**src/rtl/vga_scan_gen.sv**
```systemverilog
// Raster timing generator: pixel-rate divider, current and lead scan counters, sync/valid flags.
// Define VGA_SCAN_FRAME_CNT_EN to build the 8-bit frame counter; otherwise frame_cnt is tied to 0.
module vga_scan_gen #(
  parameter int unsigned CLK_DIV  = 4,
  parameter int unsigned H_ACTIVE = 640,
  parameter int unsigned H_FP     = 16,
  parameter int unsigned H_SYNC   = 96,
  parameter int unsigned H_BP     = 48,
  parameter int unsigned V_ACTIVE = 480,
  parameter int unsigned V_FP     = 10,
  parameter int unsigned V_SYNC   = 2,
  parameter int unsigned V_BP     = 33,
  parameter int unsigned LEAD     = 1
) (
  input  logic       clk,
  input  logic       rst_n,
  output logic       pix_en,
  output logic [9:0] h_cnt,
  output logic [9:0] v_cnt,
  output logic [9:0] ah_cnt,
  output logic [9:0] av_cnt,
  output logic       hsync,
  output logic       vsync,
  output logic       valid,
  output logic       frame_start,
  output logic [7:0] frame_cnt
);

  localparam int unsigned H_TOTAL    = H_ACTIVE + H_FP + H_SYNC + H_BP;
  localparam int unsigned V_TOTAL    = V_ACTIVE + V_FP + V_SYNC + V_BP;
  localparam int unsigned H_SYNC_BEG = H_ACTIVE + H_FP;
  localparam int unsigned H_SYNC_END = H_SYNC_BEG + H_SYNC;
  localparam int unsigned V_SYNC_BEG = V_ACTIVE + V_FP;
  localparam int unsigned V_SYNC_END = V_SYNC_BEG + V_SYNC;
  localparam int unsigned DIV_W      = (CLK_DIV > 1) ? $clog2(CLK_DIV) : 1;

  // Counters are 10 bits wide, so the raster must fit in 1024x1024.
  generate
    if (H_TOTAL > 1024 || V_TOTAL > 1024 || CLK_DIV < 2 || LEAD >= H_TOTAL) begin : g_bad_cfg
      $error("vga_scan_gen: illegal timing parameters");
    end
  endgenerate

  logic [DIV_W-1:0] div_cnt;
  logic [9:0]       h_nxt;
  logic [9:0]       v_nxt;
  logic [9:0]       ah_nxt;
  logic [9:0]       av_nxt;

  assign pix_en      = (div_cnt == DIV_W'(CLK_DIV - 1));
  assign frame_start = pix_en && (h_cnt == 10'd0) && (v_cnt == 10'd0);

  // Next scan position for both the current and the lead counter pair.
  always_comb begin
    h_nxt  = h_cnt + 10'd1;
    v_nxt  = v_cnt;
    ah_nxt = ah_cnt + 10'd1;
    av_nxt = av_cnt;
    if (h_cnt == 10'(H_TOTAL - 1)) begin
      h_nxt = '0;
      v_nxt = (v_cnt == 10'(V_TOTAL - 1)) ? 10'd0 : v_cnt + 10'd1;
    end
    if (ah_cnt == 10'(H_TOTAL - 1)) begin
      ah_nxt = '0;
      av_nxt = (av_cnt == 10'(V_TOTAL - 1)) ? 10'd0 : av_cnt + 10'd1;
    end
  end

  // Flags are decoded from the next position so they line up with h_cnt/v_cnt.
  always_ff @(posedge clk) begin
    if (!rst_n) begin
      div_cnt <= '0;
      h_cnt   <= '0;
      v_cnt   <= '0;
      ah_cnt  <= 10'(LEAD);
      av_cnt  <= '0;
      hsync   <= 1'b1;
      vsync   <= 1'b1;
      valid   <= 1'b0;
    end else begin
      div_cnt <= pix_en ? '0 : div_cnt + DIV_W'(1);
      if (pix_en) begin
        h_cnt  <= h_nxt;
        v_cnt  <= v_nxt;
        ah_cnt <= ah_nxt;
        av_cnt <= av_nxt;
        hsync  <= !((h_nxt >= 10'(H_SYNC_BEG)) && (h_nxt < 10'(H_SYNC_END)));
        vsync  <= !((v_nxt >= 10'(V_SYNC_BEG)) && (v_nxt < 10'(V_SYNC_END)));
        valid  <= (h_nxt < 10'(H_ACTIVE)) && (v_nxt < 10'(V_ACTIVE));
      end
    end
  end

`ifdef VGA_SCAN_FRAME_CNT_EN
  // Animation phase for render blocks; wraps modulo 256.
  always_ff @(posedge clk) begin
    if (!rst_n) begin
      frame_cnt <= '0;
    end else if (frame_start) begin
      frame_cnt <= frame_cnt + 8'd1;
    end
  end
`else
  assign frame_cnt = '0;
`endif

endmodule

```
**config.mk**
```make
export PLATFORM = asap7
export DESIGN_NAME = vga_scan_gen
export DESIGN_NICKNAME = d
export VERILOG_FILES = /design/src/rtl/vga_scan_gen.sv
export SDC_FILE = /design/constraint.sdc
export NUM_CORES = 1
export LEC_CHECK = 0
export ABC_AREA = 1
export BUFFER_PORTS_ARGS = -buffer_cell BUFx2_ASAP7_75t_R
export CORE_MARGIN = 1
export CORE_UTILIZATION = 34
export CORNER = BC
export CTS_CLUSTER_SIZE = 14
export DETAILED_ROUTE_END_ITERATION = 16
export PLACE_DENSITY = 0.52
export SYNTH_ARGS = -nofsm -noshare
export SYNTH_HDL_FRONTEND = slang
export SYNTH_SLANG_ARGS = --single-unit
```
**constraint.sdc**
```tcl
# times in ps, capacitances in fF
create_clock -name clk -period 205 [get_ports clk]
set_clock_uncertainty 10 [all_clocks]
set_input_delay 20.5 -clock clk [delete_from_list [all_inputs] [get_ports clk]]
set_output_delay 20.5 -clock clk [all_outputs]
set_load 2 [all_outputs]
```
==> flow_summary.toml, run 1 <==
[status]
status = "complete, but fails checks"
failed_checks = "setup timing"

[synthesis]
syn_inst = 354
synth_top_cells_by_count = "INVx1, DFFHQNx1, NAND2x1"
synthFlopType = "DFFHQNx1"
netlist.area_leader.share = 0.3095
synth.area.top_cells = "DFFHQNx1, NAND2x1, NOR2x1"
netlist.top_cell.by_area = "DFFHQNx1"
synth.cell_area_um2 = 42.40
syn_area_per_cell_um2 = 0.1198
synth_cell_types = 35
synth_warnings = 1
ys_async_sr_fraction = 0
yosysMostFrequentCell = "INVx1"
ys_ff_latch = 45
synth_seq_area_share = 0.3095

[global_route]
use_m3 = 0.1306
top_usage_layer = "M2"
grt_pass1_vias = 3129
gr-total-overflow = 0
m4_usage = 0.02362
grt_use_m2 = 0.1434
grt_pass1_wl_um = 1470
grt_usage = 0.06418
grt_max_degree = 15

[min_path]
hold_path_class = "input pin to register"
hold_path.startpoint = "rst_n"
min_to = "ah_cnt[3]"
hold_depth = 3

[sta]
setup_tns_ps = -10.86
setup_viol = 3
fin_crit_ps = 209.5
post-route-period-util = 1.022
hold_violations = 0
grt_setup_unrepaired = "true"
slew_headroom = 0.8637
setup_ws_ps = -4.535
whs_ps = 1.881
drv_slew = 0
tightest_slew_ps = 43.62
fmax_mhz = 4772

[critical_path]
critPathRequiredTime_ps = 232
cp-start-kind = "register"
rr_worst_depth = 10
rr_endpoint = "av_cnt[5]"
r2r_slack_ps = -5
cp.arrival_ps = 237
critical_path_class = "register to register"
r2r_start = "div_cnt[1]"
critPathMaxFanout = 5
critPathCaptureType = "register"

[die]
die_area_um2 = 173.3
start_util = 0.3443
num_rows = 41
io_pins = 55
die_w_um = 13.17
coreArea_um2 = 123.1
chipHeight_um = 13.17

[drt]
routed_wl_um = 881
wl_per_cell_um = 1.587
first_pass_iters = 3
num_vias = 3163
vias_per_cell = 5.699
drt_iter0_markers = 56
drc_errors = 0
ant_nets = 0

[finish]
fillers = 692
antenna_cells = 0
drive_above_1_share = 0.4376
area_growth_pct = 31.12
final_util = 0.4515
final_nets = 474

[clock_tree]
path_clk_slew_ps = 20
htree_num_levels = 2
insertion_delay_ps = 44
clock_sinks = 45
cts_tree = "done"
numCtsBuffers = 5
root_buffer = "BUFx4"
cts_max_path_buffers = 2

[placement]
hpwl_um = 710.4
pre_cts_slack_ps = -1.855
port_buffers = 46
gp_congestion = 0.5102

[pwr]
p_per_area_nw_per_um2 = 10320
ir_drop_uv = 6330
p_leak_nw = 41.14

[flow_run]
cap_violations = 0
==> flip-flops by register name, indices dropped and copies added (netlist names) <==
register	count
h_cnt	10
hsync	1
div_cnt	2
av_cnt	10
ah_cnt	10
v_cnt	10
vsync	1
valid	1
==> cell families after synthesis <==
kind of cell / synth area share
flops: 0.3095
buf+inv: 0.09904
other cells: 0.001032
compound gates: 0.1640
simple gates: 0.3769
xor+xnor: 0.04952
==> layer usage <==
metal | routed length (um) | part of all wire
M2 | 373 | 0.42
M4 | 59 | 0.067
M6 | 0 | 0
M7 | 0 | 0
M5 | 20 | 0.023
M3 | 427 | 0.48
==> where the power goes <==
part	internal (mW)	total (mW)	switching, mW	leakage, nW
registers	0.333	0.337	0.00313	7.61
clock network	0.0718	0.190	0.118	0.554
logic	0.0220	0.0473	0.0253	33.0
total	0.427	0.574	0.147	41.1
==> placed cells by master, fill, tap and decap left out, drive strengths merged, types with 9 or more instances in the layout <==
cell and n:
AND2 18, AND3 17, AO21 12, AOI21 17, BUF 127, DFFHQN 45
INV 65, NAND2 43, NAND3 11, NOR2 46, OAI21 9, XOR2 13
==> critical path, stage by stage, from the launching register on <==
cell and delay, ps:
DFFHQNx1 47, NOR2x2 13, BUFx3 16, NAND2x2 10, NOR2x1 11, AND3x4 23, NAND2x2 14, NOR2x2 13
AND3x4 21, AND2x4 15, NOR2x1 7
==> worst max-delay path by stage <==
| stage | from | endpoint | cells after the start | slack (ps) |
|---|---|---|---|---|
| 2_1_floorplan | h_cnt[0] | hsync | 8 | -3 |
| 6_report | div_cnt[1] | av_cnt[5] | 10 | -5 |
| 3_5_place_dp | h_cnt[2] | valid | 8 | -2 |
| 4_1_cts | v_cnt[6] | frame_start | 4 | -4 |
| 3_3_place_gp | h_cnt[2] | valid | 8 | 0.5 |
| 5_1_grt | div_cnt[0] | av_cnt[5] | 10 | -11 |
==> through the flow <==
step	area (um^2)	power, mW	std cells
floorplan	42.81	0.3811	361
global placement	51.70	0.3894	520
detailed placement	51.70	0.3896	520
CTS	54.27	0.5756	546
global route	55.59	0.5898	555
finish	55.59	0.5740	555
==> final cells by class <==
| cell class | count | area, um^2 | area share |
|---|---|---|---|
| clock buffers | 6 | 0.5832 | 0.01049 |
| clock inverters | 2 | 0.1750 | 0.003147 |
| inverters | 63 | 2.858 | 0.05140 |
| multi-input cells | 228 | 25.56 | 0.4597 |
| flip-flops and latches | 45 | 13.22 | 0.2379 |
| well taps | 82 | 2.391 | 0.04301 |
| tie cells | 8 | 0.3499 | 0.006294 |
| repair buffers | 121 | 10.45 | 0.1880 |
==> repair_timing <==
action,in CTS,in global routing
pin swaps,5,13
setup buffers,18,10
hold buffers,2,0
endpoints found under the hold margin,7,0
endpoints found under the setup margin,2,10
gates resized for setup,10,10
(Power assumes the default switching activity.)
==> run 2, diff against run 1 <==
--- a/config.mk
+++ b/config.mk
@@ -14,4 +14,5 @@
 export DETAILED_ROUTE_END_ITERATION = 16
 export PLACE_DENSITY = 0.52
+export REMOVE_ABC_BUFFERS = 1
 export SYNTH_ARGS = -nofsm -noshare
 export SYNTH_HDL_FRONTEND = slang
==> constraint.sdc (replaced) <==
# times in ps, capacitances in fF
create_clock -name clk -period 205 [get_ports clk]
set_clock_uncertainty 10 [all_clocks]
set_input_delay 30.75 -clock clk [delete_from_list [all_inputs] [get_ports clk]]
set_output_delay 30.75 -clock clk [all_outputs]
set_load 2 [all_outputs]
==> flow_summary.toml, run 2 (synthesis results as in run 1) <==
[clock_tree]
insertion_delay_ps = 43
cts_tree = "done"
numCtsBuffers = 5
path_clk_slew_ps = 20
htree_num_levels = 2
cts_max_path_buffers = 2
root_buffer = "BUFx4"
clock_sinks = 45

[finish]
final_common_cell = "BUFx3"
fillers = 704
seqCellArea_um2 = 13.17
final_cell_area_um2 = 54.70
final_nets = 468
layout_common_cells = "BUFx3, INVx1, BUFx2"
multi_input_area_um2 = 25.30
antenna_cells = 0
area_growth_pct = 29.02
drive_above_1_share = 0.4206

[drt]
routed_wl_um = 865
first_pass_iters = 4
drt_iter0_markers = 37
wl_per_cell_um = 1.578
ant_nets = 0
num_vias = 3084
drc_errors = 0
vias_per_cell = 5.628

[critical_path]
rr_worst_depth = 10
cp-start-kind = "register"
critPathCaptureType = "output port"
rr_endpoint = "av_cnt[5]"
critPathMaxFanout = 3
critical_path_class = "register to output port"
r2r_slack_ps = -2
cp.arrival_ps = 179
r2r_start = "div_cnt[1]"
critPathRequiredTime_ps = 164

[die]
coreArea_um2 = 123.1
die_area_um2 = 173.3
start_util = 0.3443
num_rows = 41
die_w_um = 13.17
chipHeight_um = 13.17
io_pins = 55

[sta]
slew_headroom = 0.8532
whs_ps = 7.940
post-route-period-util = 1.074
grt_setup_unrepaired = "true"
fmax_mhz = 4541
setup_viol = 3
setup_tns_ps = -18.54
fin_crit_ps = 220.2
hold_violations = 0
tightest_slew_ps = 46.96
drv_slew = 0
setup_ws_ps = -15.21

[global_route]
gr-total-overflow = 0
grt_pass1_vias = 2981
grt_usage = 0.06223
grt_max_degree = 14
grt_pass1_wl_um = 1420

[status]
status = "complete, but fails checks"
failed_checks = "setup timing"

[placement]
port_buffers = 46
hpwl_um = 694.6
dpl-instance-area_um2 = 51.02
gp_congestion = 0.5217

[flow_run]
cap_violations = 0

[pwr]
p_per_area_nw_per_um2 = 11510
finalPower_uw = 629.5
p_leak_nw = 39.47
ir_drop_uv = 11110

[min_path]
min_to = "av_cnt[5]"
hold_path_class = "input pin to register"
hold_path.startpoint = "rst_n"
hold_depth = 4
==> run 2: changes by cell type in the layout (fill, tap and decap cells not counted), sizes merged <==
cell,delta
BUF,-5
INV,-2
==> run 2: what timing repair did <==
action,CTS,global route
endpoints found under the hold margin,5,0
pin swaps,1,4
hold buffers,1,0
setup buffers,11,15
setup endpoints to repair,1,8
gates resized for setup,8,7
==> run 2: critical path, cell delays in order, from the launching register on <==
cell and delay [ps]:
DFFHQNx1 41, BUFx3 16, AND2x4 14, AND4x2 23, AND5x1 27, BUFx3 15
==> run 2: area by class of cell <==
cell class / instances / share of cell area
inverter: 63 / 0.05251
timing repair buffer: 115 / 0.1748
multi-input combinational: 228 / 0.4624
clock buffer: 7 / 0.01946
tie: 8 / 0.006397
tap: 82 / 0.04371
sequential: 45 / 0.2407
==> run 2: routing by layer <==
layer / GRT usage / wire length, um / share of wire / up-vias
M5: 0.01578 / 23 / 0.027 / 0
M1: - / - / - / 1333
M4: 0.02226 / 54 / 0.062 / 29
M2: 0.1403 / 375 / 0.43 / 1613
M3: 0.1248 / 412 / 0.48 / 109
M6: 0 / 0 / 0 / 0
M7: 0 / 0 / 0 / -
==> run 2: stage by stage <==
step | utilization | instances | setup WS (ps)
after floorplan | - | 344 | -19.98
after global placement | 0.4143 | 516 | -0.6645
after detailed placement | 0.4143 | 516 | -1.327
after CTS | 0.4314 | 533 | -17.76
after global routing | 0.4442 | 548 | -20.74
final | 0.4442 | 548 | -15.21
==> run 2: how the worst max path moves through the flow <==
stage                     startpoint     endpoint  cells past startpoint
after floorplan           div_cnt[0]    av_cnt[5]                      9
after global placement    div_cnt[0]    av_cnt[5]                      9
after detailed placement  div_cnt[0]    av_cnt[5]                      9
after CTS                   v_cnt[0]  frame_start                      5
after global routing        v_cnt[0]  frame_start                      5
final                       v_cnt[0]  frame_start                      5
==> run 2: power breakdown <==
| group | internal (mW) | total [mW] | switching [mW] | leakage (nW) |
|---|---|---|---|---|
| clock | 0.135 | 0.249 | 0.114 | 0.924 |
| combinational | 0.0194 | 0.0441 | 0.0247 | 31.1 |
| sequential | 0.333 | 0.337 | 0.00303 | 7.43 |
| total | 0.488 | 0.630 | 0.141 | 39.5 |
==> run 3, diff against run 2 <==
Settings changed: ABC_AREA 1 to not set, CORE_ASPECT_RATIO set to 1.5, PLACE_DENSITY 0.52 to 0.53.
==> flow_summary.toml, run 3 <==
[status]
status = "complete, but fails checks"
failed_checks = "setup timing"

[global_route]
grt_max_degree = 26
grt_pass1_vias = 2873
gr-total-overflow = 0
grt_pass1_wl_um = 1296
grt_usage = 0.06627

[critical_path]
critical_path_class = "register to output port"
rr_worst_depth = 6
r2r_slack_ps = -24
r2r_start = "div_cnt[1]"
crit_slowest_cell = "DFFHQNx1"
critPathRequiredTime_ps = 164
cp-start-kind = "register"
crit_start = "h_cnt[8]"
crit_end = "frame_start"
max_stage_delay_ps = 41
crit_top_cell = "BUFx3"
critPathCaptureType = "output port"
cp.arrival_ps = 206
cp_cell_sequence = "BUFx3 > INVx2 > OR4x1 > NOR2x1 > AND3x1 > AND5x1 > BUFx3"
critPathMaxFanout = 2
rr_endpoint = "av_cnt[7]"

[finish]
multi_input_area_um2 = 19.39
drive_above_1_share = 0.4772
antenna_cells = 0
area_growth_pct = 37.70
final_common_cell = "BUFx3"
final_nets = 418
stdcell_count = 509
layout_common_cells = "BUFx3, INVx1, DFFHQNx1, BUFx2, AND3x1"
fillers = 607
final_util = 0.4774
seqCellArea_um2 = 13.12

[synthesis]
synth_top_cells_by_count = "INVx1, DFFHQNx1, AND3x1"
netlist.top_cell.by_area = "DFFHQNx1"
netlist.area_leader.share = 0.3641
syn_area_per_cell_um2 = 0.1205
ys_ff_latch = 45
synth.cell_area_um2 = 36.04
ys_async_sr_fraction = 0
synth_seq_area_share = 0.3641
yosysMostFrequentCell = "INVx1"
syn_inst = 299
synthFlopType = "DFFHQNx1"
synth_cell_types = 36
synth.area.top_cells = "DFFHQNx1, INVx1, XNOR2x2"
synth_warnings = 1

[clock_tree]
insertion_delay_ps = 45
htree_num_levels = 2
clock_sinks = 45
path_clk_slew_ps = 22
root_buffer = "BUFx4"
numCtsBuffers = 5
cts_tree = "done"
cts_max_path_buffers = 2

[pwr]
p_per_area_nw_per_um2 = 12910
clockPowerShare = 0.396
combPwrFrac = 0.081
finalPower_uw = 640.6
sw_frac_of_total = 0.2363
switchingPower_uw = 151.4
p_leak_nw = 39.88
intPower_uw = 489.2
seqPwrFrac = 0.524
ir_drop_uv = 4128

[die]
start_util = 0.3467
die_w_um = 10.41
io_pins = 55
coreArea_um2 = 104.0
chipHeight_um = 14.61
num_rows = 46
die_area_um2 = 152.0

[sta]
slew_headroom = 0.8522
drv_slew = 0
fmax_mhz = 4060
setup_viol = 24
tightest_slew_ps = 47.29
setup_ws_ps = -41.28
grt_setup_unrepaired = "true"
post-route-period-util = 1.201
fin_crit_ps = 246.3
hold_violations = 0

[placement]
hpwl_um = 629.2
gp_congestion = 0.5809
port_buffers = 46
post-place-cells = 477

[drt]
vias_per_cell = 5.737
ant_nets = 0
drc_errors = 0
routed_wl_um = 812
drt_iter0_markers = 52
wl_m2_um = 303
num_vias = 2920
wl_per_cell_um = 1.595
wl_m4_um = 44
dr_wl_m3_um = 445
first_pass_iters = 4

[min_path]
hold_depth = 3
hold_path_class = "input pin to register"
hold_path.startpoint = "rst_n"

[flow_run]
cap_violations = 0
## run 3: changes by cell type after synthesis, moves of 8 or more
| cell | delta |
|---|---|
| AOI21x1 | -14 |
| INVx1 | -8 |
| NAND2x1 | -20 |
| NOR2x1 | -33 |
| NOR2x2 | -8 |
| OR2x2 | +9 |
| OR3x1 | +17 |
| OR4x1 | +12 |
| XNOR2x2 | +13 |
| XOR2x2 | -11 |
## run 3: metal layers
layer / up-vias / part of all wire / track usage
M2: 1551 / 0.37 / 0.1226
M5: 0 / 0.022 / 0.01693
M7: - / 0 / 0
M3: 116 / 0.55 / 0.1569
M1: 1223 / - / -
M4: 30 / 0.054 / 0.02007
M6: 0 / 0 / 0
## run 3: power by group through the flow
stage / Sequential (mW) / Clock [mW] / Combinational (mW)
2_1_floorplan: 0.351 / 0 / 0.0254
4_1_cts: 0.336 / 0.257 / 0.0494
3_5_place_dp: 0.350 / 0 / 0.0446
6_report: 0.336 / 0.253 / 0.0516
5_1_grt: 0.336 / 0.267 / 0.0541
3_3_place_gp: 0.350 / 0 / 0.0448
## run 3: kinds of logic (layout without fill, tap and decap cells)
group | Yosys count | in the layout | synth area share
AO/OA/AOI/OAI | 37 | 37 | 0.1096
XOR/XNOR | 15 | 15 | 0.06715
buffers and inverters | 69 | 180 | 0.1068
flip-flops | 45 | 45 | 0.3641
other | 1 | 8 | 0.001214
AND/OR/NAND/NOR | 132 | 132 | 0.3511
## run 3: worst max-delay path, delay by kind of cell (launching register included)
kind / cells / cell delay (ps)
and+or+nand+nor: 4 / 82
buffers and inverters: 3 / 36
DFF: 1 / 41
## run 3: worst min-delay path by stage
stage                     slack (ps)        end
after floorplan                   16  ah_cnt[0]
after global placement            35      hsync
after detailed placement          36      valid
after CTS                          2   h_cnt[9]
after global routing               3   v_cnt[6]
final                              2   h_cnt[9]
## run 3: repair_timing
action,CTS,global route
pin swaps,37,21
cloned,0,0
hold buffers,0,0
setup buffers,15,10
endpoints found under the setup margin,21,29
gates resized for setup,17,9
## run 3: final cells by class
type                       instances  area share
sequential                        45      0.2644
clock inverter                     2    0.003525
inverter                          49     0.04465
multi-input combinational        184      0.3907
clock buffer                       6     0.01910
tap                               92     0.05405
timing repair buffer             123      0.2165
tie                                8    0.007051
## run 3: metrics by stage
stage | worst slack, ps | instance area (um^2) | hold WS [ps] | TNS [ps]
global route | -47.99 | 49.63 | 2.871 | -377.6
floorplan | -46.26 | 34.64 | 16.47 | -423.2
CTS | -41.76 | 48.60 | 1.541 | -247.6
global placement | -22.16 | 45.37 | 35.37 | -195.9
detailed placement | -23.73 | 45.37 | 35.52 | -219.4
finish | -41.28 | 49.63 | 1.649 | -244.3
